===== src/rtl/mem_arb_pkg.sv =====
// Shared types and the round-robin pick helper for the memory-port arbiter.
package mem_arb_pkg;

    localparam int unsigned MEM_ADDR_W = 16;
    localparam int unsigned MEM_DATA_W = 32;
    localparam int unsigned RR_MAX_REQ = 32;
    localparam int unsigned RR_IDX_W   = 5;
    localparam int unsigned RR_SUM_W   = RR_IDX_W + 1;

    typedef enum logic [0:0] {
        ARB_IDLE = 1'b0,
        ARB_BUSY = 1'b1
    } arb_state_t;

    typedef struct packed {
        logic                  we;
        logic [MEM_ADDR_W-1:0] adr;
        logic [MEM_DATA_W-1:0] wdata;
    } mem_req_t;

    // First set bit of valid at or after ptr, wrapping modulo num_req; returns ptr if none.
    function automatic logic [RR_IDX_W-1:0] rr_pick(input logic [RR_MAX_REQ-1:0] valid,
                                                    input logic [RR_IDX_W-1:0]   ptr,
                                                    input int unsigned           num_req);
        logic [RR_SUM_W-1:0] idx;
        logic                hit;
        rr_pick = ptr;
        hit     = 1'b0;
        for (int unsigned i = 0; i < RR_MAX_REQ; i++) begin
            idx = {1'b0, ptr} + RR_SUM_W'(i);
            if (idx >= RR_SUM_W'(num_req)) begin
                idx = idx - RR_SUM_W'(num_req);
            end
            if (!hit && (i < num_req) && valid[idx[RR_IDX_W-1:0]]) begin
                rr_pick = idx[RR_IDX_W-1:0];
                hit     = 1'b1;
            end
        end
    endfunction

endpackage


===== src/rtl/rr_arbiter.sv =====
// Combinational round-robin pick from a request vector, starting at ptr.
module rr_arbiter
    import mem_arb_pkg::*;
#(
    parameter int unsigned N = 2,
    localparam int unsigned PW = (N > 1) ? $clog2(N) : 1
) (
    input  logic [N-1:0]  req,
    input  logic [PW-1:0] ptr,
    output logic [PW-1:0] pick_c,
    output logic          found_c
);

    assign pick_c  = PW'(rr_pick(RR_MAX_REQ'(req), RR_IDX_W'(ptr), N));
    assign found_c = |req;

endmodule


===== src/rtl/mem_port_arbiter.sv =====
// Shares one main-memory port between NUM_REQ cache ports, round-robin,
// with a watchdog that aborts transfers memory never acknowledges.
module mem_port_arbiter
    import mem_arb_pkg::*;
#(
    parameter int unsigned NUM_REQ        = 2,
    parameter int unsigned DATA_WIDTH     = 32,
    parameter int unsigned ADDR_WIDTH     = 16,
    parameter int unsigned TIMEOUT_CYCLES = 256
) (
    input  logic                          clk_i,
    input  logic                          rst_i,
    input  logic [NUM_REQ-1:0]            req_valid_i,
    output logic [NUM_REQ-1:0]            req_ready_o,
    input  logic [NUM_REQ-1:0]            req_we_i,
    input  logic [NUM_REQ*ADDR_WIDTH-1:0] req_adr_i,
    input  logic [NUM_REQ*DATA_WIDTH-1:0] req_wdata_i,
    output logic [DATA_WIDTH-1:0]         req_rdata_o,
    output logic [NUM_REQ-1:0]            req_err_o,
    output logic                          mem_valid_o,
    input  logic                          mem_ready_i,
    output logic                          mem_we_o,
    output logic [ADDR_WIDTH-1:0]         mem_adr_o,
    output logic [DATA_WIDTH-1:0]         mem_wdata_o,
    input  logic [DATA_WIDTH-1:0]         mem_rdata_i,
    output logic [$clog2(NUM_REQ)-1:0]    gnt_idx_o,
    output logic                          busy_o
);

    localparam int unsigned IW       = $clog2(NUM_REQ);
    localparam int unsigned TW       = (TIMEOUT_CYCLES > 0) ? $clog2(TIMEOUT_CYCLES + 1) : 1;
    localparam bit          WDOG_EN  = (TIMEOUT_CYCLES != 0);
    localparam logic [TW-1:0] TMO_LAST = WDOG_EN ? TW'(TIMEOUT_CYCLES - 1) : '0;
    localparam logic [TW-1:0] TMR_MAX  = '1;

    arb_state_t              state;
    logic [IW-1:0]           rr_ptr;
    logic [IW-1:0]           gnt;
    logic [TW-1:0]           timer;
    logic                    we_q;
    logic [ADDR_WIDTH-1:0]   adr_q;
    logic [DATA_WIDTH-1:0]   wdata_q;

    logic [IW-1:0]           pick_c;
    logic                    found_c;
    logic [IW-1:0]           next_ptr_c;
    logic                    busy_c;
    logic                    tmo_c;
    logic                    done_c;

    rr_arbiter #(.N(NUM_REQ)) u_rr (
        .req     (req_valid_i),
        .ptr     (rr_ptr),
        .pick_c  (pick_c),
        .found_c (found_c)
    );

    assign next_ptr_c = (gnt == IW'(NUM_REQ - 1)) ? '0 : gnt + IW'(1);

    // Memory-side outputs come straight from state and capture registers only.
    always_ff @(posedge clk_i) begin
        if (rst_i) begin
            state   <= ARB_IDLE;
            rr_ptr  <= '0;
            gnt     <= '0;
            timer   <= '0;
            we_q    <= 1'b0;
            adr_q   <= '0;
            wdata_q <= '0;
        end else begin
            case (state)
                ARB_IDLE: begin
                    if (found_c) begin
                        gnt     <= pick_c;
                        we_q    <= req_we_i[pick_c];
                        adr_q   <= req_adr_i[pick_c*ADDR_WIDTH +: ADDR_WIDTH];
                        wdata_q <= req_wdata_i[pick_c*DATA_WIDTH +: DATA_WIDTH];
                        timer   <= '0;
                        state   <= ARB_BUSY;
                    end
                end
                ARB_BUSY: begin
                    if (done_c) begin
                        rr_ptr <= next_ptr_c;
                        state  <= ARB_IDLE;
                    end else if (timer != TMR_MAX) begin
                        timer <= timer + TW'(1);
                    end
                end
                default: state <= ARB_IDLE;
            endcase
        end
    end

    // Completion and abort pulses are same-cycle with the memory acknowledge.
    assign busy_c      = (state == ARB_BUSY);
    assign tmo_c       = WDOG_EN && busy_c && !mem_ready_i && (timer == TMO_LAST);
    assign done_c      = busy_c && (mem_ready_i || tmo_c);

    assign busy_o      = busy_c;
    assign mem_valid_o = busy_c;
    assign mem_we_o    = we_q;
    assign mem_adr_o   = adr_q;
    assign mem_wdata_o = wdata_q;
    assign gnt_idx_o   = gnt;
    assign req_ready_o = done_c ? (NUM_REQ'(1) << gnt) : '0;
    assign req_err_o   = tmo_c ? (NUM_REQ'(1) << gnt) : '0;
    assign req_rdata_o = (busy_c && mem_ready_i) ? mem_rdata_i : '0;

endmodule


===== config.mk =====
export PLATFORM = ihp-sg13g2
export DESIGN_NAME = mem_port_arbiter
export DESIGN_NICKNAME = d
export VERILOG_FILES = /design/src/rtl/mem_arb_pkg.sv /design/src/rtl/rr_arbiter.sv /design/src/rtl/mem_port_arbiter.sv
export SDC_FILE = /design/constraint.sdc
export NUM_CORES = 1
export LEC_CHECK = 0
export BUFFER_PORTS_ARGS = -buffer_cell sg13g2_buf_4
export CAP_MARGIN = 40
export CORE_UTILIZATION = 51
export DETAILED_ROUTE_END_ITERATION = 7
export GPL_ROUTABILITY_DRIVEN = 0
export HOLD_SLACK_MARGIN = 0.02
export PLACE_DENSITY = 0.88
export SLEW_MARGIN = 20
export SYNTH_ARGS = -nofsm -noshare
export SYNTH_HDL_FRONTEND = slang
export SYNTH_SLANG_ARGS = --single-unit

===== constraint.sdc =====
create_clock -name clk_i -period 1.8 [get_ports clk_i]
set_input_delay 0.18 -clock clk_i [delete_from_list [all_inputs] [get_ports clk_i]]
set_output_delay 0.18 -clock clk_i [all_outputs]
set_load 0.05 [all_outputs]

==> flow_summary_export.csv, run 1 <==
group,metric,value,unit
outcome,status,"finished with violations",
outcome,violations,"max-fanout violations",
grt,grt_pass1_wl,28.9,mm
route,drtPass1Iterations,4,
worst_setup_path,path_cells,"and4_2 -> nand3_1 -> o21ai_1 -> and2_1 -> buf_4",
clock_tree,clk_pin_slew,30,ps
logic_synthesis,synth.distinct_cells,27,
power,p_per_area,401,mW/mm2
worst_setup_path,r2r-end,"mem_adr_o[6]",
worst_setup_path,critPathCaptureType,"primary output",
placement,dp_hpwl,16.2,mm
logic_synthesis,yosys.area.top_type_share,0.446,
worst_setup_path,rr_worst_depth,5,
timing,finClkSkew,3.58,ps
worst_setup_path,critPathLaunch,"timer[0]",
floorplan,io-pin-count,223,
placement,dpl_worst_slack,470,ps
worst_setup_path,timing.rr.start,"rr_ptr",
logic_synthesis,synth_common_cells,"103 x inv_1, 61 x dfrbpq_1, 56 x a21oi_1, 56 x o21ai_1, 53 x mux2_1",
logic_synthesis,synthMostInstantiatedCell,"inv_1",
logic_synthesis,synth_flop_cell,"dfrbpq_1",
timing,fanout_violations,1,
timing,worst_pin_slew,247,ps
logic_synthesis,netlist_area,0.00669,mm2
hold_path,hold_class,"in -> reg",
worst_setup_path,r2r_slack,530,ps
route,wl_per_cell,25.2,um
timing,maxSlewHeadroom,0.901,
logic_synthesis,yosysSeqAreaShare,0.446,
worst_setup_path,crit_family,"simple AND/OR/NAND/NOR gates",
cells_and_area,fill_cells,462,
route,metal3WireLength,8.90,mm
timing,fmax,606,MHz
clock_tree,cts_buffers,17,
clock_tree,clk_path_buf_depth,2,
route,drtIter0Drc,331,
route,wl_metal2,9.65,mm
clock_tree,cts_setup_buffers,0,
cells_and_area,fin_nets,899,
floorplan,rows,29,
clock_tree,cts_tree,"built",
clock_tree,ctsResizeCount,0,
worst_setup_path,crit_required,1620,ps
clock_tree,clock_latency,330,ps
worst_setup_path,critPathArrivalTime,1470,ps
cells_and_area,multiInputGateArea,0.00282,mm2
worst_setup_path,path_max_fanout,6,
grt,antenna_found_initial,0,
route,wl_metal4,692,um
logic_synthesis,netlist_instances,454,
power,p_leak,216,nW
clock_tree,clockRootBuffer,"buf_4",
clock_tree,cts-htree-levels,4,
logic_synthesis,ys_warn_count,1,
timing,period_minus_slack,1650,ps
logic_synthesis,synth_top_cell_by_area,"dfrbpq_1",
worst_setup_path,path_depth,5,
logic_synthesis,synth_area_per_cell,14.7,um2
cells_and_area,drive_above_1_share,0.316,
floorplan,die_y,150,um
timing,layout_setup_ws,149,ps
route,drc,0,
cells_and_area,syn2layout_area_growth,61.1,%
floorplan,die_w,150,um
floorplan,die_area,0.0224,mm2
grt,grt_overflow,0,
worst_setup_path,cp-endpoint,"req_ready_o[0]",
floorplan,core_area,0.0125,mm2
floorplan,tap_cells,0,
logic_synthesis,synth_area_leaders,"dfrbpq_1 45%, mux2_1 14%, inv_1 8.4%, a21oi_1 7.6%, o21ai_1 7.6%",
power,ir_drop,0.00599,V
placement,portBuffers,222,
cells_and_area,antenna_cells,0,
route,vias,3889,
grt,grt_pass1_vias,4048,
worst_setup_path,critPathMaxStageDelay,250,ps
timing,report.final.slew_viol_count,0,
route,routed_wl,19.2,mm
timing,finalCritPeriodShare,0.917,
worst_setup_path,cp-start-kind,"flip-flop",
cells_and_area,seqCellArea,0.00299,mm2
grt,grt_start_max_net_pins,17,
clock_tree,clkSinkCount,61,
route,antenna_left,0,
flow_run,drv_cap,0,
grt,grt_usage,0.117,
timing,hold_viol_final,0,
worst_setup_path,slowest_stage,"dfrbpq_1",
timing,fin_setup_tns,0,ps
timing,rsz0062_at_grt,"false",
worst_setup_path,crit_type,"reg -> out",
floorplan,start_util,0.534,
timing,hold_slack,103,ps
route,avgViaCountPerCell,5.08,
timing,setup_viol,0,
worst_setup_path,crit_buf_inv,1,
logic_synthesis,synth-seq-cells,61,
[stage by stage]
stage | instances | area (um2) | total power [mW] | util
4_1_cts | 765 | 10800 | 4.34 | 0.861
3_5_place_dp | 744 | 10400 | 3.27 | 0.827
6_report | 765 | 10800 | 4.32 | 0.861
2_1_floorplan | 514 | 7130 | 2.76 | -
5_1_grt | 765 | 10800 | 4.48 | 0.861
3_3_place_gp | 744 | 10400 | 3.24 | 0.827
[worst min-delay path by stage]
stage | startpoint | end | slack (ps) | cells past startpoint
after floorplan | timer[8] | timer[8] | 280 | 1
after global placement | timer[8] | timer[8] | 290 | 1
after detailed placement | timer[8] | timer[8] | 300 | 1
after CTS | req_wdata_i[54] | mem_wdata_o[22] | 90 | 4
after global routing | req_wdata_i[22] | mem_wdata_o[22] | 80 | 4
final | req_wdata_i[54] | mem_wdata_o[22] | 100 | 4
[layer usage]
metal | global-route usage | up-vias | share of wire
Metal2 | 0.299 | 1711 | 0.50
Metal4 | 0 | 0 | 0.036
Metal3 | 0.183 | 125 | 0.46
Metal1 | - | 2053 | -
Metal5 | 0 | - | 0
[power breakdown]
group / internal, mW / switching (mW)
combinational: 0.512 / 0.661
clock: 0.673 / 0.381
sequential: 2.03 / 0.0673
[sequential cells by signal, indices dropped and copies added (netlist names)]
signal / cells
mem_wdata_o: 32
mem_adr_o: 16
timer: 9
busy_o: 1
gnt_idx_o: 1
mem_we_o: 1
rr_ptr: 1
[final cells by class]
type,count,area share
clock buffers,17,0.0363
multi-input cells,252,0.261
clock inverters,3,0.00151
tie cells,61,0.0410
flip-flops and latches,61,0.277
repair buffers,268,0.331
inverters,103,0.0520
[worst reg2reg max path: stages (launching register included)]
cell and delay [ps]:
dfrbpq_1 210, a21o_1 170, buf_2 170, buf_1 250, mux2_1 220, a21oi_1 110
[logic make-up (layout without fill, tap and decap cells)]
| group | Yosys count | count (layout) | share of synthesized area |
|---|---|---|---|
| buffers and inverters | 140 | 391 | 0.131 |
| other | 1 | 61 | 0.00108 |
| multiplexers | 53 | 53 | 0.144 |
| flip-flops | 61 | 61 | 0.446 |
| AO/OA/AOI/OAI | 118 | 118 | 0.163 |
| AND/OR/NAND/NOR | 81 | 81 | 0.114 |
[timing repair]
| action | 4_1_cts | 5_1_grt |
|---|---|---|
| hold buffers | 1 | 0 |
| endpoints found under the hold margin | 3 | 0 |
| endpoints found under the setup margin | 0 | 0 |
[placed cells by master, fill, tap and decap left out]
master         synthesis  final
nand3_1                3      3
nand2b_1               4      4
nand3b_1               4      4
buf_1                 28     44
nor2b_1                6      6
dlygate4sd3_1          0      1
nor3_1                 3      3
buf_2                  6      1
o21ai_1               56     56
nand2_1                6      6
nand4_1                3      3
and3_1                 2      2
or2_1                  1      1
and2_1                37     37
mux2_1                53     53
inv_1                103    106
and3_2                 1      1
a21oi_1               56     56
a221oi_1               1      1
nor4_1                 3      3
and4_2                 1      1
dfrbpq_1              61     61
a21o_1                 5      5
and4_1                 1      1
nor2_1                 6      6
buf_4                  1    223
buf_8                  2     16
tiehi                  1     61
(Power assumes the default switching activity.)
==> run 2, diff against run 1 <==
--- a/config.mk
+++ b/config.mk
@@ -7,7 +7,7 @@
 export LEC_CHECK = 0
 export BUFFER_PORTS_ARGS = -buffer_cell sg13g2_buf_4
 export CAP_MARGIN = 40
-export CORE_UTILIZATION = 51
+export CORE_UTILIZATION = 50
 export DETAILED_ROUTE_END_ITERATION = 7
 export GPL_ROUTABILITY_DRIVEN = 0
 export HOLD_SLACK_MARGIN = 0.02
@@ -15,4 +15,5 @@
 export SLEW_MARGIN = 20
 export SYNTH_ARGS = -nofsm -noshare
 export SYNTH_HDL_FRONTEND = slang
+export SYNTH_HIERARCHICAL = 1
 export SYNTH_SLANG_ARGS = --single-unit
==> flow_summary_export.csv, run 2 <==
group,metric,value,unit
outcome,status,"finished with violations",
outcome,violations,"max-fanout violations",
timing,setup_viol,0,
placement,portBuffers,222,
floorplan,die_w,148,um
logic_synthesis,synth_area_per_cell,15.9,um2
timing,finalCritPeriodShare,0.894,
logic_synthesis,synth.distinct_cells,30,
power,pwr-share-seq,0.505,
logic_synthesis,synth_flop_cell,"dfrbpq_1",
flow_run,drv_cap,0,
worst_setup_path,critPathArrivalTime,1430,ps
route,wl_metal2,11.2,mm
cells_and_area,syn2layout_area_growth,65.1,%
logic_synthesis,yosys.area.top_type_share,0.471,
power,sw_frac_of_total,0.230,
cells_and_area,fill_cells,450,
route,wl_metal4,853,um
floorplan,die_y,148,um
power,p_per_area,382,mW/mm2
hold_path,hold_class,"in -> reg",
timing,maxSlewHeadroom,0.885,
route,routed_wl,18.8,mm
clock_tree,cts_tree,"built",
logic_synthesis,synth-seq-cells,61,
logic_synthesis,synth_top_cell_by_area,"dfrbpq_1",
route,drtIter0Drc,336,
cells_and_area,mostFrequentLayoutCells,"225 x buf_4, 103 x nor2_1, 61 x dfrbpq_1, 61 x tiehi, 52 x nor3_1",
clock_tree,clkSinkCount,61,
worst_setup_path,crit_type,"reg -> out",
timing,fanout_violations,1,
cells_and_area,seqCellArea,0.00299,mm2
worst_setup_path,path_max_fanout,8,
clock_tree,ctsResizeCount,0,
power,p_clk_frac,0.262,
cells_and_area,multiInputGateArea,0.00306,mm2
floorplan,die_area,0.0218,mm2
hold_path,hold_path_depth,3,
timing,rsz0062_at_grt,"false",
worst_setup_path,critPathCaptureType,"primary output",
grt,grt_usage,0.116,
grt,grt_overflow,0,
floorplan,rows,29,
clock_tree,cts_hold_buffers,0,
route,drtPass1Iterations,4,
grt,grt_pass1_wl,27.8,mm
power,power,3.99,mW
route,wl_per_cell,26.5,um
power,ir_drop,0.00350,V
logic_synthesis,netlist_area,0.00634,mm2
grt,grt_start_max_net_pins,17,
logic_synthesis,synth_common_cells,"103 x nor2_1, 61 x dfrbpq_1, 52 x nor3_1, 50 x mux2_1, 38 x and2_1",
cells_and_area,antenna_cells,0,
cells_and_area,largest_reg_flops,32,
logic_synthesis,ys_warn_count,4,
worst_setup_path,rr_worst_depth,7,
timing,fin_setup_tns,0,ps
power,power_switching,0.918,mW
floorplan,core_area,0.0123,mm2
clock_tree,clk_path_buf_depth,2,
power,p_leak,219,nW
clock_tree,clk_pin_slew,30,ps
clock_tree,clock_latency,320,ps
timing,report.final.slew_viol_count,0,
logic_synthesis,netlist_instances,398,
cells_and_area,drive_above_1_share,0.354,
floorplan,io-pin-count,223,
route,routed.top_layer,"Metal5",
cells_and_area,fin_nets,844,
timing,fmax,622,MHz
cells_and_area,final_common_cell,"buf_4",
logic_synthesis,synthMostInstantiatedCell,"nor2_1",
route,metal3WireLength,6.70,mm
worst_setup_path,cp-start-kind,"flip-flop",
clock_tree,cts_setup_buffers,0,
route,antenna_left,0,
power,combPwrFrac,0.232,
timing,worst_pin_slew,289,ps
grt,grt_pass1_vias,3784,
floorplan,tap_cells,0,
timing,hold_viol_final,0,
clock_tree,cts_buffers,17,
worst_setup_path,crit_required,1620,ps
clock_tree,cts-htree-levels,4,
timing,period_minus_slack,1610,ps
logic_synthesis,synth_area_leaders,"dfrbpq_1 47%, mux2_1 14%, nor2_1 12%, nor3_1 7.4%, and2_1 5.4%",
route,drc,0,
floorplan,start_util,0.515,
clock_tree,clockRootBuffer,"buf_4",
route,avgViaCountPerCell,5.29,
grt,antenna_found_initial,0,
placement,dp_hpwl,16.1,mm
logic_synthesis,yosysSeqAreaShare,0.471,
route,vias,3754,
timing,finClkSkew,3.10,ps
power,p_int,3.07,mW
## run 2: cell count changes after synthesis, moves of 6 or more
cell,delta
inv_1,-98
nor2_1,+97
a21oi_1,-51
o21ai_1,-51
nor3_1,+49
nand3_1,+6
## run 2: metal layers
metal / GRT usage / vias up
Metal1: - / 1940
Metal2: 0.333 / 1682
Metal3: 0.146 / 130
Metal4: 0.00761 / 2
Metal5: 0 / -
## run 2: cell type report
class / instances / share of cell area
repair buffers: 263 / 0.338
multi-input cells: 300 / 0.292
inverters: 5 / 0.00260
flip-flops and latches: 61 / 0.286
tie cells: 61 / 0.0423
clock inverters: 3 / 0.00156
clock buffers: 17 / 0.0375
## run 2: metrics by stage
step	util	worst slack, ps	cell area [um2]	hold slack, ps	instances
after floorplan	-	123	6770	280	458
after global placement	0.815	527	10000	303	687
after detailed placement	0.815	412	10000	306	687
after CTS	0.848	117	10400	98.9	707
after global routing	0.850	46.1	10500	91.2	710
final	0.850	191	10500	109	710
## run 2: cells by family (layout without fill, tap and decap cells)
family                 after synthesis  after routing  share of synthesized area
AO/OA/AOI/OAI                       13             13                     0.0200
multiplexers                        50             50                      0.143
buffers and inverters               36            288                     0.0452
AND/OR/NAND/NOR                    237            237                      0.319
flip-flops                          61             61                      0.471
other                                1             61                    0.00114
## run 2: path summary, 6_finish.rpt
path                                        end  slack, ps             from
worst max-delay path            req_rdata_o[31]        190           busy_o
worst min-delay path                   timer[4]        110            rst_i
worst max register to register  mem_wdata_o[21]        520           rr_ptr
worst min register to register  mem_wdata_o[15]        320  mem_wdata_o[15]
## run 2: power groups by stage
stage / combinational (mW) / sequential [mW] / clock, mW
after floorplan: 0.340 / 2.19 / 0
after global placement: 0.903 / 2.03 / 0
after detailed placement: 0.924 / 2.03 / 0
after CTS: 0.929 / 2.02 / 1.06
after global routing: 0.985 / 2.03 / 1.13
final: 0.928 / 2.02 / 1.05
## run 2: worst max-delay path, cell delays in order (launching register included)
cell	delay [ps]
dfrbpq_1	220
buf_4	140
and2_1	160
buf_1	160
buf_1	170
and2_1	130
buf_4	130
==> run 3, diff against run 2 <==
--- a/config.mk
+++ b/config.mk
@@ -7,11 +7,11 @@
 export LEC_CHECK = 0
 export BUFFER_PORTS_ARGS = -buffer_cell sg13g2_buf_4
 export CAP_MARGIN = 40
-export CORE_UTILIZATION = 50
+export CORE_UTILIZATION = 42
 export DETAILED_ROUTE_END_ITERATION = 7
 export GPL_ROUTABILITY_DRIVEN = 0
 export HOLD_SLACK_MARGIN = 0.02
-export PLACE_DENSITY = 0.88
+export PLACE_DENSITY = 0.79
 export SLEW_MARGIN = 20
 export SYNTH_ARGS = -nofsm -noshare
 export SYNTH_HDL_FRONTEND = slang
==> constraint.sdc (replaced) <==
create_clock -name clk_i -period 1.4 [get_ports clk_i]
set_input_delay 0.14 -clock clk_i [delete_from_list [all_inputs] [get_ports clk_i]]
set_output_delay 0.14 -clock clk_i [all_outputs]
set_load 0.05 [all_outputs]
==> flow_summary_export.csv, run 3 (same netlist as run 2, synthesis figures left out) <==
group,metric,value,unit
power,p_per_area,480,mW/mm2
placement,dp_hpwl,15.3,mm
timing,fanout_violations,1,
power,ir_drop,0.00826,V
cells_and_area,finalInstanceArea,0.0107,mm2
outcome,violations,"max-fanout violations",
clock_tree,clkSinkCount,61,
timing,layout_setup_ws,54.3,ps
worst_setup_path,crit_type,"reg -> out",
cells_and_area,fin_nets,868,
placement,portBuffers,222,
timing,finalCritPeriodShare,0.961,
flow_run,drv_cap,0,
timing,fmax,743,MHz
cells_and_area,mostFrequentLayoutCells,"221 x buf_4, 103 x nor2_1, 61 x tiehi",
timing,report.final.slew_viol_count,0,
floorplan,die_w,158,um
placement,placed_area,0.0101,mm2
timing,maxSlewHeadroom,0.897,
outcome,status,"finished with violations",
hold_path,hold_class,"in -> reg",
clock_tree,cts_tree,"built",
route,drtPass1Iterations,4,
worst_setup_path,path_max_fanout,6,
cells_and_area,drive_above_1_share,0.365,
power,p_leak,352,nW
cells_and_area,largest_reg_flops,32,
timing,finClkSkew,3.40,ps
worst_setup_path,cp-start-kind,"flip-flop",
power,power,5.15,mW
floorplan,tap_cells,0,
grt,grt_pass1_wl,26.9,mm
cells_and_area,syn2layout_area_growth,69.3,%
timing,period_minus_slack,1350,ps
grt,grt_pass1_vias,3906,
placement,dpl_worst_slack,200,ps
clock_tree,clockRootBuffer,"buf_4",
grt,grt_overflow,0,
worst_setup_path,critPathArrivalTime,1210,ps
placement,dp_cells,697,
route,avgViaCountPerCell,4.97,
cells_and_area,utilization,0.725,
floorplan,die_y,158,um
timing,hold_slack,73.0,ps
grt,antenna_found_initial,0,
timing,worst_pin_slew,259,ps
timing,hold_viol_final,0,
timing,rsz0062_at_grt,"true",
route,drtIter0Drc,235,
floorplan,core_area,0.0148,mm2
route,wl_per_cell,24.8,um
grt,grt_usage,0.0966,
floorplan,die_area,0.0249,mm2
cells_and_area,final_common_cell,"buf_4",
timing,fin_setup_tns,0,ps
timing,setup_viol,0,
clock_tree,clock_latency,330,ps
route,drc,0,
route,routed_wl,18.2,mm
floorplan,start_util,0.428,
clock_tree,cts-htree-levels,4,
grt,grt_start_max_net_pins,17,
route,antenna_left,0,
cells_and_area,finalNonFillerCells,734,
route,vias,3646,
worst_setup_path,crit_required,1260,ps
cells_and_area,antenna_cells,0,
floorplan,rows,32,
worst_setup_path,critPathCaptureType,"primary output",
clock_tree,cts_buffers,17,
clock_tree,clk_path_buf_depth,2,
floorplan,io-pin-count,223,
clock_tree,clk_pin_slew,30,ps
[run 3: changes by cell type in the layout (fill, tap and decap cells not counted), sizes merged]
cell and delta:
buf +23, dlygate4sd3 +1
[run 3: cell type report]
class / instances / area (um2)
Clock buffer: 17 / 392
Tie cell: 61 / 443
Fill cell: 684 / 4070
Inverter: 5 / 27.2
Timing Repair Buffer: 287 / 3760
Multi-Input combinational cell: 300 / 3090
Sequential cell: 61 / 3000
Clock inverter: 3 / 16.3
[run 3: per-layer routing]
layer | track usage | vias up | part of all wire | routed length, um
Metal2 | 0.268 | 1595 | 0.61 | 11100
Metal5 | 0 | - | 0 | 0
Metal3 | 0.133 | 60 | 0.38 | 6930
Metal4 | 0 | 0 | 0.013 | 239
Metal1 | - | 1991 | - | -
[run 3: repair_timing]
item / in CTS / in global routing
setup buffers: 3 / 13
pin swaps: 1 / 5
hold endpoints to repair: 3 / 0
endpoints found under the setup margin: 11 / 12
hold buffers: 1 / 0
resized for setup: 9 / 11
[run 3: final timing paths]
check                       from         endpoint  slack, ps  depth (start not counted)
hold reg to reg   mem_wdata_o[5]   mem_wdata_o[5]        310                          2
setup reg to reg          rr_ptr  mem_wdata_o[19]        210                          7
setup / recovery        timer[5]   req_ready_o[1]         50                          6
hold / removal       mem_ready_i         timer[0]         70                          4
[run 3: critical path, cell delays in order, from the launching register on]
cell      delay, ps
dfrbpq_2        210
and3_2          160
nand2b_2         60
o21ai_1         140
buf_2           120
and2_1          100
buf_8            90
[run 3: power breakdown]
group	switching, mW	internal [mW]
clock network	0.499	0.864
logic	0.628	0.574
registers	0.0554	2.53
